===== config.mk =====
export PLATFORM = ihp-sg13g2
export DESIGN_NAME = mdio_arbiter
export DESIGN_NICKNAME = d
export VERILOG_FILES = /design/src/rtl/mdio_arbiter.sv
export SDC_FILE = /design/constraint.sdc
export NUM_CORES = 1
export LEC_CHECK = 0
export ABC_AREA = 1
export BUFFER_PORTS_ARGS = -buffer_cell sg13g2_buf_2
export CELL_PAD_IN_SITES_DETAIL_PLACEMENT = 1
export CELL_PAD_IN_SITES_GLOBAL_PLACEMENT = 1
export CORE_MARGIN = 20
export CORE_UTILIZATION = 37
export CTS_BUF_LIST = sg13g2_buf_4
export DETAILED_ROUTE_END_ITERATION = 8
export HOLD_SLACK_MARGIN = 0.08
export PLACE_DENSITY_LB_ADDON = 0.1
export REMOVE_ABC_BUFFERS = 1
export SLEW_MARGIN = 20
export SYNTH_ARGS = -nofsm -noshare
export SYNTH_HDL_FRONTEND = slang
export SYNTH_SLANG_ARGS = --single-unit
export TNS_END_PERCENT = 10

===== constraint.sdc =====
create_clock -name MDC -period 2.4 [get_ports MDC]
set_input_delay 0.6 -clock MDC [delete_from_list [all_inputs] [get_ports MDC]]
set_output_delay 0.6 -clock MDC [all_outputs]
set_load 0.1 [all_outputs]

===== src/rtl/mdio_arbiter.sv =====
// Round-robin arbiter sharing one MDIO frame generator among NREQ requesters.
// Optional WAIT-state abort enabled by defining MDIO_TIMEOUT_EN.
module mdio_arbiter #(
    parameter int unsigned NREQ    = 4,
    parameter int unsigned TIMEOUT = 80
) (
    input  logic                 MDC,
    input  logic                 RESET,
    input  logic [NREQ-1:0]      REQ,
    input  logic [32*NREQ-1:0]   REQ_FRAME,
    output logic [NREQ-1:0]      GNT,
    output logic [NREQ-1:0]      DONE,
    output logic                 ERR,
    output logic [15:0]          RD_DATA,
    output logic [31:0]          T_DATA,
    output logic                 MDIO_START,
    input  logic [15:0]          RD_DATA_IN,
    input  logic                 DATA_RDY
);

    localparam int unsigned IW = $clog2(NREQ);

    if (NREQ < 2 || NREQ > 8 || TIMEOUT < 1) begin : g_bad_cfg
        $error("mdio_arbiter: unsupported NREQ/TIMEOUT");
    end

    typedef enum logic [1:0] {
        ST_IDLE,
        ST_ISSUE,
        ST_WAIT,
        ST_RESP
    } state_t;

    state_t          state, state_nxt;
    logic [IW-1:0]   last_q;
    logic [IW-1:0]   gnt_idx_q;
    logic [IW-1:0]   pick_idx;
    logic [IW-1:0]   cand;
    logic            pick_vld;
    logic [31:0]     pick_frame;
    logic            frame_ok;
    logic            err_q, err_nxt;
    logic            wait_abort;
    logic [NREQ-1:0] gnt_onehot;

    // Descending scan so the candidate nearest to last+1 is the one left standing.
    always_comb begin
        pick_vld   = 1'b0;
        pick_idx   = '0;
        cand       = '0;
        pick_frame = '0;
        for (int unsigned k = NREQ; k > 0; k--) begin
            cand = IW'((32'(last_q) + k) % NREQ);
            if (REQ[cand]) begin
                pick_vld = 1'b1;
                pick_idx = cand;
            end
        end
        for (int unsigned i = 0; i < NREQ; i++) begin
            if (pick_idx == IW'(i)) begin
                pick_frame = REQ_FRAME[32*i +: 32];
            end
        end
        frame_ok = (pick_frame[31:30] == 2'b01) &&
                   ((pick_frame[29:28] == 2'b01) || (pick_frame[29:28] == 2'b10));
    end

`ifdef MDIO_TIMEOUT_EN
    localparam int unsigned CW = $clog2(TIMEOUT + 1);
    localparam logic [CW-1:0] TO_LAST = CW'(TIMEOUT - 1);

    logic [CW-1:0] to_cnt;

    always_ff @(posedge MDC or negedge RESET) begin
        if (!RESET) begin
            to_cnt <= '0;
        end else if (state != ST_WAIT) begin
            to_cnt <= '0;
        end else begin
            to_cnt <= to_cnt + 1'b1;
        end
    end

    assign wait_abort = (to_cnt == TO_LAST);
`else
    assign wait_abort = 1'b0;
`endif

    always_comb begin
        state_nxt  = state;
        err_nxt    = err_q;
        gnt_onehot = {{(NREQ-1){1'b0}}, 1'b1} << gnt_idx_q;
        GNT        = '0;
        DONE       = '0;
        ERR        = 1'b0;
        MDIO_START = 1'b0;
        case (state)
            ST_IDLE: begin
                if (pick_vld) begin
                    state_nxt = frame_ok ? ST_ISSUE : ST_RESP;
                    err_nxt   = !frame_ok;
                end
            end
            ST_ISSUE: begin
                GNT        = gnt_onehot;
                MDIO_START = 1'b1;
                state_nxt  = ST_WAIT;
            end
            ST_WAIT: begin
                GNT = gnt_onehot;
                if (DATA_RDY) begin
                    state_nxt = ST_RESP;
                    err_nxt   = 1'b0;
                end else if (wait_abort) begin
                    state_nxt = ST_RESP;
                    err_nxt   = 1'b1;
                end
            end
            ST_RESP: begin
                GNT       = gnt_onehot;
                DONE      = gnt_onehot;
                ERR       = err_q;
                state_nxt = ST_IDLE;
            end
            default: state_nxt = ST_IDLE;
        endcase
    end

    always_ff @(posedge MDC or negedge RESET) begin
        if (!RESET) begin
            state     <= ST_IDLE;
            last_q    <= IW'(NREQ - 1);
            gnt_idx_q <= '0;
            err_q     <= 1'b0;
            T_DATA    <= '0;
            RD_DATA   <= '0;
        end else begin
            state <= state_nxt;
            err_q <= err_nxt;
            if (state == ST_IDLE && pick_vld) begin
                gnt_idx_q <= pick_idx;
                T_DATA    <= pick_frame;
            end
            if (state == ST_WAIT && DATA_RDY && T_DATA[29:28] == 2'b10) begin
                RD_DATA <= RD_DATA_IN;
            end
            if (state == ST_RESP) begin
                last_q <= gnt_idx_q;
            end
        end
    end

endmodule

==> results_dict.tcl <==
set metrics [dict create \
    result_of_the_run "finished clean" \
    tap-cell-count 0 \
    clock_tree_from_tritoncts "built" \
    largest_area_contributor_in_the_netlist "dfrbpq_1" \
    power.ir.vdd_worst_mv 26.33 \
    post_route_cells_drive_above_1_share_pct 40.03 \
    grtUsagemetal4_pct 0.2592 \
    drtIter0Drc 168 \
    max_slew.worst_pin.slew_ns 0.2613 \
    tritoncts.num_buffers 9 \
    drv_fanout 0 \
    worst_slack_ns 0.5307 \
    post-cts-setup-buffers 0 \
    globalplace.congestion 0.6280 \
    grt_overflow 0 \
    core_region_area_um2 14340 \
    grt_use_metal2_pct 22.30 \
    register_area_share_after_synthesis_pct 48.18 \
    finalWirelength_um 18260 \
    numClockSinks 55 \
    layout.area.seq_um2 2694 \
    timing.critical_path.slowest_cell_delay_ns 0.22 \
    critPathCaptureType "flip-flop" \
    grtUsagemetal3_pct 14.75 \
    finalCritPeriodShare_pct 77.89 \
    min_period_ns 1.869 \
    syn2layout_area_growth_pct 38.96 \
    max_freq_ghz 0.5350 \
    crit_path_max_delay_cell_type "dfrbpq_1" \
    clockRootBuffer "buf_4" \
    ctsHoldBuffers 0 \
    dr_total_vias 3333 \
    grt_pass1_wl_um 26360 \
    slew_viol_final 0 \
    number_of_global_route_vias_before_repair 3651 \
    crit_required_ns 2.53 \
    die_w_um 163.0 \
    syn_avg_cell_area_um2 15.80 \
    route.antenna.remaining_nets 0 \
    cts_resized 0 \
    clk-insertion-delay-late_ns 0.24 \
    cellPowerDensity_nw_per_um2 781.8 \
    floorplan.die.height_um 163.0 \
    netlist_top_cells_area "dfrbpq_1 (48%), a22oi_1 (7.8%), nand2_1 (5.8%)" \
    preCtsSetupSlack_ns 0.2957 \
    firstDrtPassIters 4 \
    cp_cell_sequence "buf_1 > nand2_1 > nor2b_2 > nor2b_2 > nor2_1 > nand2b_2 > inv_4 > nand2_1 > inv_4 > buf_1 > a22oi_1 > a21oi_1 > a21o_1" \
    fill_cells 1063 \
    timing.final.setup_violations 0 \
    antenna_cells_inserted 0 \
    slew-limit-headroom_pct 89.58 \
    cellLeakagePower_nw 395.0 \
    placementRows 31 \
    hold_viol_final 0 \
    synth_seq_cells 55 \
    busiest_layer "Metal2" \
    multi_input_comb_area_um2 2535 \
    floorplan.io_pins 209 \
    route.detailed.drc 0 \
    avgRoutedWirePerCell_um 30.58 \
    final_net_count 749 \
    max-clock-path-buffers 2 \
    critPathArrivalTime_ns 2.00 \
    syn_inst 354 \
    setup_tns_ns 0 \
    cts.clk_slew.worst_paths_ns 0.05 \
    grt_usage_pct 9.103 \
    detail_route.vias_per_cell 5.583 \
    ff2ff_setup_slack_ns 0.53 \
    syn_area_um2 5594 \
    timing.max_cap.violations 0 \
    overall_die_area_um2 26550 \
    dp_hpwl_um 15630 \
    rsz_0062_raised_after_global_routing "false" \
    ys_warn_count 1 \
    cp_buf_inv_count 4 \
    htree_num_levels 3 \
    timing.hold.worst.class "reg2reg" \
    floorplan.initialDensity_pct 39.00 \
    synth_top_cell_area_share_pct 48.18 \
    synth_cell_type_count 25 \
    worstSetupPathType "reg2reg" \
    critical_path_startpoint_category "flip-flop" \
    crit_family "simple AND/OR/NAND/NOR gates" \
    initial_antenna_violation_count 0 \
    worst_clock_skew_ns 0.005288 \
    worst-path-max-fanout 8 \
    grt_start_max_net_pins 9 \
    io_buffer_count 208 \
]
-- cell usage after synthesis --
cell      count
dfrbpq_1     55
nand2_1      45
a22oi_1      40
a21oi_1      34
inv_1        31
nor2b_1      22
nor2_1       18
mux2_1       17
a221oi_1     16
nand3_1      15
a21o_1       12
buf_1        11
nand2_2       7
nor3_1        6
buf_2         5
o21ai_1       5
nor2_2        4
inv_4         3
nor2b_2       2
buf_4         1
buf_8         1
nand2b_2      1
nor3_2        1
xnor2_1       1
xor2_1        1
-- path summary, 6_finish.rpt --
path	start	cells after the start	to
worst min-delay path	T_DATA[14]$_DFFE_PN0P_	2	T_DATA[14]$_DFFE_PN0P_
min in group asynchronous	RESET	1	T_DATA[2]$_DFFE_PN0P_
worst min register to register	T_DATA[14]$_DFFE_PN0P_	2	T_DATA[14]$_DFFE_PN0P_
worst max-delay path	last_q[0]$_DFFE_PN1P_	13	T_DATA[3]$_DFFE_PN0P_
worst max register to register	last_q[0]$_DFFE_PN1P_	13	T_DATA[3]$_DFFE_PN0P_
max in group asynchronous	RESET	4	T_DATA[30]$_DFFE_PN0P_
-- cell usage in the layout (no fill, tap or decap), types with 6 or more instances in the layout --
cell type	n
a221oi_1	16
nand2_2	7
inv_1	32
a21o_1	12
nor3_1	6
buf_2	212
nor2_1	18
mux2_1	17
dfrbpq_1	55
a21oi_1	34
nand2_1	45
buf_1	39
nor2b_1	22
nand3_1	15
buf_4	9
a22oi_1	40
-- layer usage --
metal,share of wire [%],wire (um)
Metal5,0,0
Metal2,52,9462
Metal4,2.2,403
Metal3,46,8391
-- where the power goes --
part	internal, W	switching (W)
combinational	0.000987	0.00277
clock	0.000140	0.000195
sequential	0.00183	0.000152
-- flip-flops by register name, indices dropped and copies added, names as in the netlist --
| signal | count |
|---|---|
| state | 2 |
| last_q | 2 |
| T_DATA | 32 |
| gnt_idx_q | 2 |
| RD_DATA | 16 |
| err_q | 1 |
-- logic make-up after synthesis --
kind of cell | after synthesis | synth area share [%]
and+or+nand+nor | 121 | 18.30
AOI/OAI and AO/OA | 107 | 20.96
muxes | 17 | 5.516
DFF | 55 | 48.18
buffers and inverters | 52 | 6.521
xor gates and xnor gates | 2 | 0.5191
-- tightest hold or removal path: cells and delay by family (launching register included) --
family	cells	cell delay (ns)
compound gates	1	0.05
buf+inv	1	0.03
flops	1	0.18
-- cell type report --
cell class / count / share of cell area [%]
Multi-Input combinational cell: 247 / 32.61
Clock inverter: 1 / 0.07003
Clock buffer: 9 / 1.681
Sequential cell: 55 / 34.66
Timing Repair Buffer: 251 / 28.38
Inverter: 34 / 2.591
-- per-stage QoR --
stage               instances  hold slack, ns  total power [W]  utilization [%]  instance area, um^2
finish                    597          0.3010         0.006077            54.19                 7773
floorplan                 336          0.2738         0.004732                -                 5431
detailed placement        587          0.2888         0.005793            53.24                 7637
global route              597          0.3224         0.006447            54.19                 7773
CTS                       597          0.3042         0.006136            54.19                 7773
global placement          587          0.2839         0.005709            53.24                 7637
Power figures use the tool's default switching activity.
